### src/rtl/axis_fifo_rr_arbiter_if.sv
// Bus bundle around the arbiter: NUM_SRC AXI4-Stream requesters on the
// s_axis_* side, one AXI4-Stream port towards the FIFO on the m_axis_* side.
//   master : arbiter view (sinks the requesters, sources the FIFO port)
//   slave  : environment view (drives the requesters, sinks the FIFO port)
// s_axis_tdata/tkeep are packed per source, so source i sits at
// bits [i*DATA_WIDTH +: DATA_WIDTH] of the flattened vector.
interface axis_fifo_rr_arbiter_if #(
    parameter int NUM_SRC    = 4,
    parameter int DATA_WIDTH = 32,
    parameter int ID_WIDTH   = 2
);
    logic [NUM_SRC-1:0]                     s_axis_tvalid;
    logic [NUM_SRC-1:0]                     s_axis_tready;
    logic [NUM_SRC-1:0][DATA_WIDTH-1:0]     s_axis_tdata;
    logic [NUM_SRC-1:0][DATA_WIDTH/8-1:0]   s_axis_tkeep;
    logic [NUM_SRC-1:0]                     s_axis_tlast;

    logic                                   m_axis_tvalid;
    logic                                   m_axis_tready;
    logic [DATA_WIDTH-1:0]                  m_axis_tdata;
    logic [DATA_WIDTH/8-1:0]                m_axis_tkeep;
    logic                                   m_axis_tlast;
    logic [ID_WIDTH-1:0]                    m_axis_tid;

    modport master (
        input  s_axis_tvalid, s_axis_tdata, s_axis_tkeep, s_axis_tlast, m_axis_tready,
        output s_axis_tready, m_axis_tvalid, m_axis_tdata, m_axis_tkeep, m_axis_tlast,
               m_axis_tid
    );

    modport slave (
        output s_axis_tvalid, s_axis_tdata, s_axis_tkeep, s_axis_tlast, m_axis_tready,
        input  s_axis_tready, m_axis_tvalid, m_axis_tdata, m_axis_tkeep, m_axis_tlast,
               m_axis_tid
    );
endinterface

### src/rtl/axis_fifo_rr_arbiter.sv
// Packet-granular round-robin arbiter in front of the AXIS FIFO.
// One requester is granted at a time and keeps the grant until its tlast
// beat is accepted; beats pass through a single registered output stage
// and are tagged with the source index on m_axis_tid.
// Ports:
//   aclk, aresetn : clock, asynchronous active-low reset
//   arb_en        : allow new grants (sampled only while idle)
//   axis          : requester bundle + FIFO-facing stream (master modport)
//   busy          : a grant is held
//   grant_id      : current / most recent granted source
//   pkt_count     : tlast beats accepted by the sink, wraps at 16 bits
module axis_fifo_rr_arbiter #(
    parameter int NUM_SRC    = 4,
    parameter int DATA_WIDTH = 32,
    parameter int ID_WIDTH   = 2
) (
    input  logic                   aclk,
    input  logic                   aresetn,
    input  logic                   arb_en,
    axis_fifo_rr_arbiter_if.master axis,
    output logic                   busy,
    output logic [ID_WIDTH-1:0]    grant_id,
    output logic [15:0]            pkt_count
);
    localparam int SW = (NUM_SRC > 1) ? $clog2(NUM_SRC) : 1;

    typedef enum logic {IDLE = 1'b0, LOCK = 1'b1} state_t;

    state_t              state;
    logic [ID_WIDTH-1:0] grant;
    logic [ID_WIDTH-1:0] last_grant;
    logic [ID_WIDTH-1:0] pick;
    logic                pick_vld;
    logic [SW-1:0]       gsel;
    logic                out_free;
    logic                take;
    logic                drain;
    logic [15:0]         pkt_cnt_q;

    assign gsel      = grant[SW-1:0];
    assign grant_id  = grant;
    assign pkt_count = pkt_cnt_q;

    // Output stage can take a beat when empty or being drained this cycle.
    assign out_free = !axis.m_axis_tvalid || axis.m_axis_tready;
    assign take     = (state == LOCK) && out_free && axis.s_axis_tvalid[gsel];
    assign drain    = axis.m_axis_tvalid && axis.m_axis_tready;

    // Round-robin pick: scan last_grant+1 .. last_grant+NUM_SRC. Iterating
    // downwards lets the nearest requester overwrite farther ones.
    always_comb begin
        pick_vld = 1'b0;
        pick     = '0;
        for (int k = NUM_SRC; k >= 1; k--) begin
            if (axis.s_axis_tvalid[SW'((int'(last_grant) + k) % NUM_SRC)]) begin
                pick_vld = 1'b1;
                pick     = ID_WIDTH'((int'(last_grant) + k) % NUM_SRC);
            end
        end
    end

    always_comb begin
        axis.s_axis_tready = '0;
        for (int i = 0; i < NUM_SRC; i++) begin
            axis.s_axis_tready[i] = (state == LOCK) && out_free && (gsel == SW'(i));
        end
    end

    // Grant FSM. Reset points last_grant at the top source so source 0
    // is first in line.
    always_ff @(posedge aclk or negedge aresetn) begin
        if (!aresetn) begin
            state      <= IDLE;
            grant      <= '0;
            last_grant <= ID_WIDTH'(NUM_SRC - 1);
            busy       <= 1'b0;
        end else begin
            case (state)
                IDLE: begin
                    if (arb_en && pick_vld) begin
                        grant <= pick;
                        busy  <= 1'b1;
                        state <= LOCK;
                    end
                end
                LOCK: begin
                    if (take && axis.s_axis_tlast[gsel]) begin
                        last_grant <= grant;
                        busy       <= 1'b0;
                        state      <= IDLE;
                    end
                end
                default: begin
                    busy  <= 1'b0;
                    state <= IDLE;
                end
            endcase
        end
    end

    // Single-entry output register; a load and a drain in the same cycle
    // keep one beat per cycle flowing.
    always_ff @(posedge aclk or negedge aresetn) begin
        if (!aresetn) begin
            axis.m_axis_tvalid <= 1'b0;
            axis.m_axis_tdata  <= '0;
            axis.m_axis_tkeep  <= '0;
            axis.m_axis_tlast  <= 1'b0;
            axis.m_axis_tid    <= '0;
        end else if (take) begin
            axis.m_axis_tvalid <= 1'b1;
            axis.m_axis_tdata  <= axis.s_axis_tdata[gsel];
            axis.m_axis_tkeep  <= axis.s_axis_tkeep[gsel];
            axis.m_axis_tlast  <= axis.s_axis_tlast[gsel];
            axis.m_axis_tid    <= grant;
        end else if (axis.m_axis_tready) begin
            axis.m_axis_tvalid <= 1'b0;
        end
    end

    always_ff @(posedge aclk or negedge aresetn) begin
        if (!aresetn) begin
            pkt_cnt_q <= '0;
        end else if (drain && axis.m_axis_tlast) begin
            pkt_cnt_q <= pkt_cnt_q + 16'd1;
        end
    end
endmodule

### src/flat_wrapper.sv
// flat-port wrapper written by rule: the top's interface ports become plain ports
module axis_fifo_rr_arbiter_flat 
#(
    parameter int NUM_SRC    = 4,
    parameter int DATA_WIDTH = 32,
    parameter int ID_WIDTH   = 2
)
  (aclk, aresetn, arb_en, busy, grant_id, pkt_count, axis_s_axis_tvalid, axis_s_axis_tdata, axis_s_axis_tkeep, axis_s_axis_tlast, axis_m_axis_tready, axis_s_axis_tready, axis_m_axis_tvalid, axis_m_axis_tdata, axis_m_axis_tkeep, axis_m_axis_tlast, axis_m_axis_tid);
  axis_fifo_rr_arbiter_if #(.NUM_SRC(NUM_SRC), .DATA_WIDTH(DATA_WIDTH), .ID_WIDTH(ID_WIDTH)) axis_i ();
  input  logic aclk;
  input  logic aresetn;
  input  logic arb_en;
  output logic busy;
  output logic [ID_WIDTH-1:0] grant_id;
  output logic [15:0] pkt_count;
  input wire logic [$bits(axis_i.s_axis_tvalid)-1:0] axis_s_axis_tvalid;
  input wire logic [$bits(axis_i.s_axis_tdata)-1:0] axis_s_axis_tdata;
  input wire logic [$bits(axis_i.s_axis_tkeep)-1:0] axis_s_axis_tkeep;
  input wire logic [$bits(axis_i.s_axis_tlast)-1:0] axis_s_axis_tlast;
  input wire logic [$bits(axis_i.m_axis_tready)-1:0] axis_m_axis_tready;
  output wire logic [$bits(axis_i.s_axis_tready)-1:0] axis_s_axis_tready;
  output wire logic [$bits(axis_i.m_axis_tvalid)-1:0] axis_m_axis_tvalid;
  output wire logic [$bits(axis_i.m_axis_tdata)-1:0] axis_m_axis_tdata;
  output wire logic [$bits(axis_i.m_axis_tkeep)-1:0] axis_m_axis_tkeep;
  output wire logic [$bits(axis_i.m_axis_tlast)-1:0] axis_m_axis_tlast;
  output wire logic [$bits(axis_i.m_axis_tid)-1:0] axis_m_axis_tid;
  assign axis_i.s_axis_tvalid = axis_s_axis_tvalid;
  assign axis_i.s_axis_tdata = axis_s_axis_tdata;
  assign axis_i.s_axis_tkeep = axis_s_axis_tkeep;
  assign axis_i.s_axis_tlast = axis_s_axis_tlast;
  assign axis_i.m_axis_tready = axis_m_axis_tready;
  assign axis_s_axis_tready = axis_i.s_axis_tready;
  assign axis_m_axis_tvalid = axis_i.m_axis_tvalid;
  assign axis_m_axis_tdata = axis_i.m_axis_tdata;
  assign axis_m_axis_tkeep = axis_i.m_axis_tkeep;
  assign axis_m_axis_tlast = axis_i.m_axis_tlast;
  assign axis_m_axis_tid = axis_i.m_axis_tid;
  axis_fifo_rr_arbiter #(.NUM_SRC(NUM_SRC), .DATA_WIDTH(DATA_WIDTH), .ID_WIDTH(ID_WIDTH)) u_core (.aclk(aclk), .aresetn(aresetn), .arb_en(arb_en), .axis(axis_i), .busy(busy), .grant_id(grant_id), .pkt_count(pkt_count));
endmodule
### config.mk
export PLATFORM = ihp-sg13g2
export DESIGN_NAME = axis_fifo_rr_arbiter_flat
export DESIGN_NICKNAME = d
export VERILOG_FILES = /design/src/rtl/axis_fifo_rr_arbiter_if.sv /design/src/rtl/axis_fifo_rr_arbiter.sv /design/src/flat_wrapper.sv
export SDC_FILE = /design/constraint.sdc
export NUM_CORES = 1
export LEC_CHECK = 0
export BUFFER_PORTS_ARGS = -buffer_cell sg13g2_buf_2
export CORE_UTILIZATION = 30
export CTS_BUF_LIST = sg13g2_buf_2
export DETAILED_ROUTE_END_ITERATION = 12
export GPL_ROUTABILITY_DRIVEN = 0
export HOLD_SLACK_MARGIN = 0.15
export PLACE_DENSITY = 0.58
export SYNTH_ARGS = -nofsm -noshare
export SYNTH_HDL_FRONTEND = slang
export SYNTH_SLANG_ARGS = --single-unit
### constraint.sdc
create_clock -name aclk -period 1.3 [get_ports aclk]
set_input_delay 0.13 -clock aclk [delete_from_list [all_inputs] [get_ports aclk]]
set_output_delay 0.13 -clock aclk [all_outputs]
set_load 0.01 [all_outputs]
==> qor.yml, run 1 <==
hold_violations: 0
worstSetupPathType: "input pin to register"
grt_max_degree: 17
path_max_fanout: 8
fin_crit_ps: 1241
drt_iter0_drc: 147
startpoint_type: "input pin"
cts_root_buf: "buf_2"
rows: 37
ys_seq_elements: 62
finalPower_uw: 8823
cts_sinks: 62
skew_ps: 9.784
grt_pass1_vias: 3212
die_h_um: 178.6
drcViolationCount: 0
setup-violations-final: 0
num_vias: 3315
clk_pin_slew_ps: 60
drv_fanout: 1
yosys_warnings: 1
antenna_found_initial: 0
wl_per_cell_um: 31.84
numCtsBuffers: 17
ctsHtreeMaxLevel: 4
hold_path_class: "input pin to register"
fin_nets: 772
dieWidth_um: 178.6
cp-end-kind: "register"
layout_commonest_cell: "buf_2"
dieArea_sq_um: 31900
drv_slew: 0
nWellTaps: 0
cp.arrival_ps: 1440
yosysSeqAreaShare_pct: 49.09
final_antenna_net_count: 0
via_per_inst: 5.381
clk_latency_ps: 310
clk_path_buf_depth: 2
ioPinCount: 219
max_cap_violations: 0
synth_area_sq_um: 6187
drive_gt1_share_pct: 41.72
fmax_mhz: 805.9
drt-total-wl_mm: 19.61
violations: "fanout limit"
tightest_slew_ps: 312.2
fin_crit_sh_pct: 95.45
powerDensity_nw_per_um2: 839.9
overflow: 0
core_area_sq_um: 20010
drtPass1Iterations: 4
avgSynthCellArea_sq_um: 26.22
cp.required_ps: 1500
peakVddDrop_v: 0.01332
synth_fp_nets: 392
diodes: 0
synthCells: 236
area_growth_pct: 69.80
dp_cells: 473
portBuffers: 218
leakage_uw: 0.6996
grt_usage_pct: 6.890
most-common-layout-cells: "buf_2, dlygate4sd3_1, dfrbpq_1"
cts_tree: "done"
ys_types: 26
max_slew_margin_pct: 87.55
start_util_pct: 30.93
hpwl_mm: 14.05
grt_pass1_wl_mm: 24.10
status: "finished with violations"
fin_cells: 616
fillers: 1047
==> cell usage after synthesis <==
master	count	area share, %
xnor2_1	13	3.0
nor4_1	3	0.53
nand2_1	11	1.3
inv_1	5	0.44
mux2_1	40	12
nand4_1	6	1.1
and2_1	3	0.44
mux4_1	38	23
dfrbpq_1	62	49
nor2b_1	1	0.15
buf_1	4	0.47
a21o_1	2	0.41
nand2b_1	4	0.59
a221oi_1	1	0.23
or2_1	1	0.15
nor2_1	7	0.82
and4_1	2	0.47
xor2_1	3	0.70
nand3_1	7	1.0
buf_4	3	0.70
buf_8	1	0.38
nor3_1	4	0.59
nand2b_2	1	0.23
buf_2	8	1.2
o21ai_1	4	0.59
a21oi_1	2	0.29
==> sequential cells by signal, indices dropped and copies added, names as in the netlist <==
| name | cells |
|---|---|
| u_core.pkt_count | 16 |
| u_core.axis.m_axis_tid | 2 |
| u_core.state | 1 |
| u_core.axis.m_axis_tvalid | 1 |
| u_core.busy | 1 |
| u_core.last_grant | 2 |
| u_core.grant_id | 2 |
| u_core.axis.m_axis_tdata | 32 |
| u_core.axis.m_axis_tlast | 1 |
| u_core.axis.m_axis_tkeep | 4 |
==> final timing paths <==
check / start / endpoint / slack (ps) / cells after the start
worst min register to register: u_core.pkt_count[15] / u_core.pkt_count[15] / 280 / 1
worst min-delay path: axis_s_axis_tdata[99] / u_core.axis.m_axis_tdata[3] / 180 / 3
worst max register to register: u_core.grant_id[1] / u_core.axis.m_axis_tdata[0] / 90 / 4
worst max-delay path: axis_s_axis_tvalid[2] / u_core.axis.m_axis_tdata[25] / 60 / 7
min in group asynchronous: aresetn / u_core.axis.m_axis_tdata[1] / 400 / 2
max in group asynchronous: aresetn / u_core.axis.m_axis_tdata[14] / 470 / 4
==> critical path, cell delays in order <==
cell,delay (ps)
dlygate4sd3_1,380
buf_2,110
mux4_1,210
nand3_1,60
buf_1,120
buf_1,220
mux2_1,200
==> cell families (layout without fill, tap and decap cells) <==
group,count (synthesis),count (layout),share of synthesized area (%)
buffers and inverters,21,401,3.167
XOR/XNOR,16,16,3.754
multiplexers,78,78,35.13
flip-flops,62,62,49.09
AND/OR/NAND/NOR,50,50,7.331
AO/OA/AOI/OAI,9,9,1.525
==> metrics by stage <==
step	instance area (sq um)	worst slack [ps]	hold WS [ps]	TNS, ps	util (%)
2_1_floorplan	6187	222.7	227.0	0	-
3_3_place_gp	8275	133.1	269.2	0	41.37
3_5_place_dp	8275	80.93	274.8	0	41.37
4_1_cts	8791	10.68	150.2	0	43.94
5_1_grt	10510	-23.80	136.6	-32.74	52.51
6_report	10510	59.12	176.7	0	52.51
==> per-layer routing <==
| layer | vias to the layer above | routed length [um] | part of all wire (%) | GRT usage [%] |
|---|---|---|---|---|
| Metal1 | 1753 | - | - | - |
| Metal2 | 1511 | 11310 | 58 | 16.79 |
| Metal3 | 51 | 7957 | 41 | 11.31 |
| Metal4 | 0 | 341 | 1.7 | 0 |
| Metal5 | - | 0 | 0 | 0 |
==> area by class of cell <==
type / instances / area, sq um / share of cell area, %
multi-input combinational: 153 / 2954 / 28.12
inverter: 5 / 29.03 / 0.2763
clock buffer: 17 / 154.2 / 1.468
clock inverter: 2 / 10.89 / 0.1036
timing repair buffer: 377 / 4318 / 41.11
sequential: 62 / 3039 / 28.93
==> power by group <==
group,switching [uW],internal (uW)
sequential,317,3660
clock,421,258
combinational,1500,2670
total,2240,6580
==> repair_timing <==
item,in CTS,in global routing
hold buffers,20,103
hold endpoints to repair,19,34
endpoints found under the setup margin,4,14
gates resized for setup,5,6
pin swaps,0,1
setup buffers,0,1
No activity file was read; power rests on OpenSTA's default activity.
==> run 2, diff against run 1 <==
--- a/config.mk
+++ b/config.mk
@@ -12,6 +12,7 @@
 export GPL_ROUTABILITY_DRIVEN = 0
 export HOLD_SLACK_MARGIN = 0.15
 export PLACE_DENSITY = 0.58
+export RECOVER_POWER = 100
 export SYNTH_ARGS = -nofsm -noshare
 export SYNTH_HDL_FRONTEND = slang
 export SYNTH_SLANG_ARGS = --single-unit
==> run 2 against run 1 <==
The run still ends with fanout limit unresolved. Non-clock buffer count stayed put. Core utilization down 0.63 points. Hold slack about the same. Die area unchanged. Wire length is 0.47% lower. Sequential power about the same. Sequential cell count did not move. Via count shrank 0.57%. Final cell count is the same. Clock skew increased by 1.0 ps. Global-route usage did not move. Final area is 1.2% lower. Critical endpoint is now u_core.axis.m_axis_tdata[24]. Largest cell class unchanged. Largest power group unchanged.
==> qor.yml, run 2 (synthesis results as in run 1) <==
status: "finished with violations"
violations: "fanout limit"
cp.required_ps: 1500
hold_violations: 0
overflow: 0
grt_pass1_wl_mm: 24.10
via_per_inst: 5.351
switching_share_pct: 25.78
antenna_found_initial: 0
start_util_pct: 30.93
largest_register_ffs: 32
r2r_slack_ps: 90
drt-total-wl_mm: 19.52
drt_iter0_drc: 159
diodes: 0
fmax_mhz: 804.3
setup_tns_ps: 0
fin_crit_sh_pct: 95.65
fin_crit_ps: 1243
max_cap_violations: 0
nWellTaps: 0
multi_input_area_sq_um: 2948
grt_pass1_vias: 3212
peakVddDrop_v: 0.01535
ctsHtreeMaxLevel: 4
clk_path_buf_depth: 2
drcViolationCount: 0
final_antenna_net_count: 0
design_area_sq_um: 10380
fin_nets: 772
clk_pin_slew_ps: 60
drv_fanout: 1
p_sw_uw: 2233
placedInstanceArea_sq_um: 8275
rows: 37
layout_commonest_cell: "buf_2"
cts_tree: "done"
p_seq_share_pct: 45.7
max_slew_margin_pct: 87.31
dieWidth_um: 178.6
num_vias: 3296
tightest_slew_ps: 318.2
cts_root_buf: "buf_2"
utilization_pct: 51.88
leakage_uw: 0.6994
dieArea_sq_um: 31900
drive_gt1_share_pct: 30.68
area_growth_pct: 67.74
core_area_sq_um: 20010
portBuffers: 218
cp-end-kind: "register"
startpoint_type: "input pin"
p_int_uw: 6428
clk_latency_ps: 320
drtPass1Iterations: 4
worstSetupPathType: "input pin to register"
post-place-ws_ps: 80.93
cp.arrival_ps: 1440
drv_slew: 0
most-common-layout-cells: "buf_2, dlygate4sd3_1, buf_1"
grt_usage_pct: 6.890
setup-violations-final: 0
wl_per_cell_um: 31.69
numCtsBuffers: 17
cts_sinks: 62
ff_latch_area_sq_um: 3039
skew_ps: 10.83
layout_setup_ws_ps: 56.61
fillers: 1075
hold_path_class: "input pin to register"
ioPinCount: 219
fin_cells: 616
hpwl_mm: 14.05
grt_max_degree: 17
dp_cells: 473
die_h_um: 178.6
p_clk_share_pct: 7.9
p_comb_share_pct: 46.4
path_max_fanout: 8
powerDensity_nw_per_um2: 834.6
top_register: "u_core.axis.m_axis_tdata"
[run 2: cell count changes in the layout (fill, tap and decap cells not counted)]
cell,before,now
buf_1,17,84
buf_2,249,182
nand2b_1,4,5
nand2b_2,1,0
[run 2: layout make-up]
cell class	count	share of cell area [%]
inverter	5	0.2797
multi-input combinational	153	28.41
clock inverter	2	0.1049
clock buffer	17	1.486
timing repair buffer	377	40.44
sequential	62	29.28
[run 2: metal layers]
layer / wire, um / up-vias / track usage (%)
Metal4: 227 / 0 / 0
Metal5: 0 / - / 0
Metal2: 11350 / 1496 / 16.79
Metal1: - / 1752 / -
Metal3: 7940 / 48 / 11.31
[run 2: worst paths after layout]
check,startpoint,to,cells past startpoint
hold / removal,axis_s_axis_tdata[33],u_core.axis.m_axis_tdata[1],3
setup reg to reg,u_core.grant_id[1],u_core.axis.m_axis_tdata[0],4
hold reg to reg,u_core.pkt_count[15],u_core.pkt_count[15],1
setup / recovery,axis_s_axis_tvalid[2],u_core.axis.m_axis_tdata[24],7
min in group asynchronous,aresetn,u_core.axis.m_axis_tdata[1],2
max in group asynchronous,aresetn,u_core.pkt_count[1],4
[run 2: power groups by stage]
| stage | Clock (uW) | Combinational (uW) | Sequential (uW) |
|---|---|---|---|
| after global placement | 0 | 3840 | 4010 |
| after CTS | 710 | 3960 | 3990 |
| after detailed placement | 0 | 3890 | 4010 |
| final | 683 | 4020 | 3960 |
| after global routing | 795 | 4280 | 4030 |
| after floorplan | 0 | 2600 | 4090 |
[run 2: worst max-delay path, cell delays in order]
cell,delay [ps]
dlygate4sd3_1,380
buf_2,110
mux4_1,210
nand3_1,60
buf_1,120
buf_1,220
mux2_1,200
[run 2: what timing repair did]
action                                 4_1_cts  5_1_grt
hold buffers                                20      103
pin swaps                                    0        1
setup endpoints to repair                    4       14
gates resized for setup                      5        6
setup buffers                                0        1
endpoints found under the hold margin       19       34
[run 2: through the flow]
| step | hold WS, ps | total power (uW) |
|---|---|---|
| floorplan | 227.0 | 6684 |
| global placement | 269.2 | 7850 |
| detailed placement | 274.8 | 7907 |
| CTS | 150.2 | 8658 |
| global route | 136.6 | 9105 |
| finish | 176.3 | 8662 |
==> run 3, diff against run 2 <==
--- a/config.mk
+++ b/config.mk
@@ -5,14 +5,16 @@
 export SDC_FILE = /design/constraint.sdc
 export NUM_CORES = 1
 export LEC_CHECK = 0
+export ABC_AREA = 1
 export BUFFER_PORTS_ARGS = -buffer_cell sg13g2_buf_2
 export CORE_UTILIZATION = 30
 export CTS_BUF_LIST = sg13g2_buf_2
 export DETAILED_ROUTE_END_ITERATION = 12
 export GPL_ROUTABILITY_DRIVEN = 0
 export HOLD_SLACK_MARGIN = 0.15
-export PLACE_DENSITY = 0.58
+export PLACE_DENSITY = 0.59
 export RECOVER_POWER = 100
+export SKIP_CTS_REPAIR_TIMING = 1
 export SYNTH_ARGS = -nofsm -noshare
 export SYNTH_HDL_FRONTEND = slang
 export SYNTH_SLANG_ARGS = --single-unit
==> run 3 against run 2 <==
The run ends with fanout limit, setup timing unresolved. Sequential cell count did not move. Hold slack got worse by 35 ps. Combinational power rose by 1%. Clock-buffer cell count rose by 12. First-iteration DRC count rose to 2.7 times the previous value. Critical path depth rose by 2. Core utilization rose by 5.2 points. Worst setup slack got worse by 110 ps. Non-clock buffer count rose by 62. Sequential share of layout area fell by 1.2 points. Final area rose by 4.5%.
==> qor.yml, run 3 <==
nWellTaps: 0
synth_top_flop_cell: "dfrbpq_1"
fin_crit_ps: 1349
drtPass1Iterations: 5
max_slew_margin_pct: 90.94
clk_latency_ps: 320
cts_tree: "done"
top_register: "u_core.axis.m_axis_tdata"
cp.arrival_ps: 1550
rsz0062_at_grt: "yes"
start_util_pct: 30.91
r2r_end: "u_core.pkt_count[15]"
grt_pass1_vias: 3864
drt_iter0_drc: 426
fillers: 995
yosysMostFrequentCell: "a22oi_1"
ioPinCount: 219
fin_nets: 942
ys_top_cells_by_count: "a22oi_1, dfrbpq_1, a21oi_1, a21o_1, buf_1"
setup_tns_ps: -168.9
violations: "fanout limit, setup timing"
cp.required_ps: 1500
yosys.area.top_type: "dfrbpq_1"
yosys_warnings: 1
ctsHtreeMaxLevel: 4
peakVddDrop_v: 0.02195
setup-violations-final: 6
synthTopCellsByArea: "dfrbpq_1, a22oi_1, a21o_1, a21oi_1, buf_1"
crit_chain: "nand2_2 > nor2_2 > nand3_1 > nor3_2 > nand4_1 > buf_2 > nor3_2 > nand4_1 > xnor2_1"
ff_latch_area_sq_um: 3048
synth_top_area_share_pct: 51.72
hold_path_class: "input pin to register"
hold_end: "u_core.axis.m_axis_tdata[1]"
synthCells: 354
ys_seq_elements: 62
ys_types: 25
synth_fp_nets: 510
numCtsBuffers: 17
layout_commonest_cell: "buf_2"
rr_worst_depth: 9
diodes: 0
max_cap_violations: 0
status: "finished with violations"
largest_register_ffs: 32
drv_slew: 0
r2r_slack_ps: -50
cts_sinks: 62
grt_pass1_wl_mm: 27.58
cts_root_buf: "buf_2"
grt_max_degree: 17
clk_pin_slew_ps: 70
clk_path_buf_depth: 2
die_h_um: 174.9
final_antenna_net_count: 0
hold_violations: 0
hpwl_mm: 15.76
leakage_uw: 0.6134
grt_usage_pct: 8.040
skew_ps: 13.30
fin_crit_sh_pct: 103.8
core_area_sq_um: 19010
rows: 36
multi_input_area_sq_um: 2547
cpLargestDelayFamily: "simple AND/OR/NAND/NOR gates"
cp_slowest_cell: "dfrbpq_2"
hp-start: "axis_s_axis_tdata[1]"
max_stage_delay_ps: 200
tightest_slew_ps: 227.2
drt-total-wl_mm: 25.73
drive_gt1_share_pct: 29.57
post-place-ws_ps: -74.52
powerDensity_nw_per_um2: 813.6
most-common-layout-cells: "buf_2, dlygate4sd3_1, buf_1"
dieArea_sq_um: 30600
hold_path_depth: 4
cp-end-kind: "register"
synth_area_sq_um: 5875
reg2reg_from: "u_core.axis.m_axis_tvalid"
path_max_fanout: 4
drcViolationCount: 0
layout_setup_ws_ps: -49.39
area_growth_pct: 84.65
portBuffers: 218
dieWidth_um: 174.9
overflow: 0
drv_fanout: 1
antenna_found_initial: 0
worstSetupPathType: "register to register"
num_vias: 4858
crit_buf_inv: 1
wl_per_cell_um: 32.24
fmax_mhz: 741.1
via_per_inst: 6.088
startpoint_type: "register"
yosysSeqAreaShare_pct: 51.72
avgSynthCellArea_sq_um: 16.60
==> run 3: cell count changes in the layout (fill, tap and decap cells not counted), sizes merged, moves of 8 or more <==
cell         delta
o21ai           +8
nor2            +9
a21o           +36
inv            +19
nand2          +10
mux2           -39
a21oi          +43
a22oi          +78
mux4           -38
dlygate4sd3    +11
buf            +63
==> run 3: per-stage QoR <==
step / power (uW) / cell area, sq um / std cells / util [%] / hold WS [ps]
finish: 8826 / 10850 / 798 / 57.07 / 140.8
global route: 9358 / 10850 / 798 / 57.07 / 100.5
CTS: 8421 / 8613 / 655 / 45.31 / -14.22
detailed placement: 7501 / 8339 / 624 / 43.87 / 280.1
global placement: 7459 / 8339 / 624 / 43.87 / 278.3
floorplan: 5713 / 5882 / 354 / - / 211.5
==> run 3: how the worst max path moves through the flow <==
stage	from	endpoint	slack, ps	cells past startpoint
after floorplan	u_core.axis.m_axis_tvalid	u_core.pkt_count[13]	-40	8
after global placement	axis_m_axis_tready	u_core.pkt_count[15]	-60	10
after detailed placement	axis_m_axis_tready	u_core.pkt_count[15]	-70	10
after CTS	u_core.grant_id[1]	axis_s_axis_tready[2]	-230	7
after global routing	u_core.axis.m_axis_tvalid	u_core.pkt_count[15]	-170	9
final	u_core.axis.m_axis_tvalid	u_core.pkt_count[15]	-50	9
==> run 3: cells by family after synthesis <==
logic type	Yosys count	synth area share, %
AO/OA/AOI/OAI	173	31.44
XOR/XNOR	9	2.225
buffers and inverters	50	5.469
flip-flops	62	51.72
multiplexers	1	0.3090
AND/OR/NAND/NOR	59	8.837
==> run 3: worst reg2reg max path, delay by kind of cell (launching register included) <==
family | cells | stage delay (ps)
and+or+nand+nor | 7 | 800
DFF | 1 | 200
buffers and inverters | 1 | 130
xor gates and xnor gates | 1 | 110
==> run 3: layer usage <==
layer   global-route usage [%]  wire length [um]  vias to the layer above
Metal5                       0               124                        -
Metal4                       0              2394                       16
Metal3                   14.14             11180                      333
Metal2                   18.41             12030                     2282
Metal1                       -                 -                     2227
==> run 3: power breakdown <==
group          internal, uW  switching, uW  total (uW)
combinational          1890           2170        4060
sequential             3610            249        3850
clock                   433            477         910
total                  5930           2900        8830
==> run 3: cell type report <==
class,count,share of cell area [%]
clock buffers,29,2.425
flip-flops and latches,62,28.10
inverters,24,1.221
repair buffers,439,44.67
multi-input cells,242,23.48
clock inverters,2,0.1004
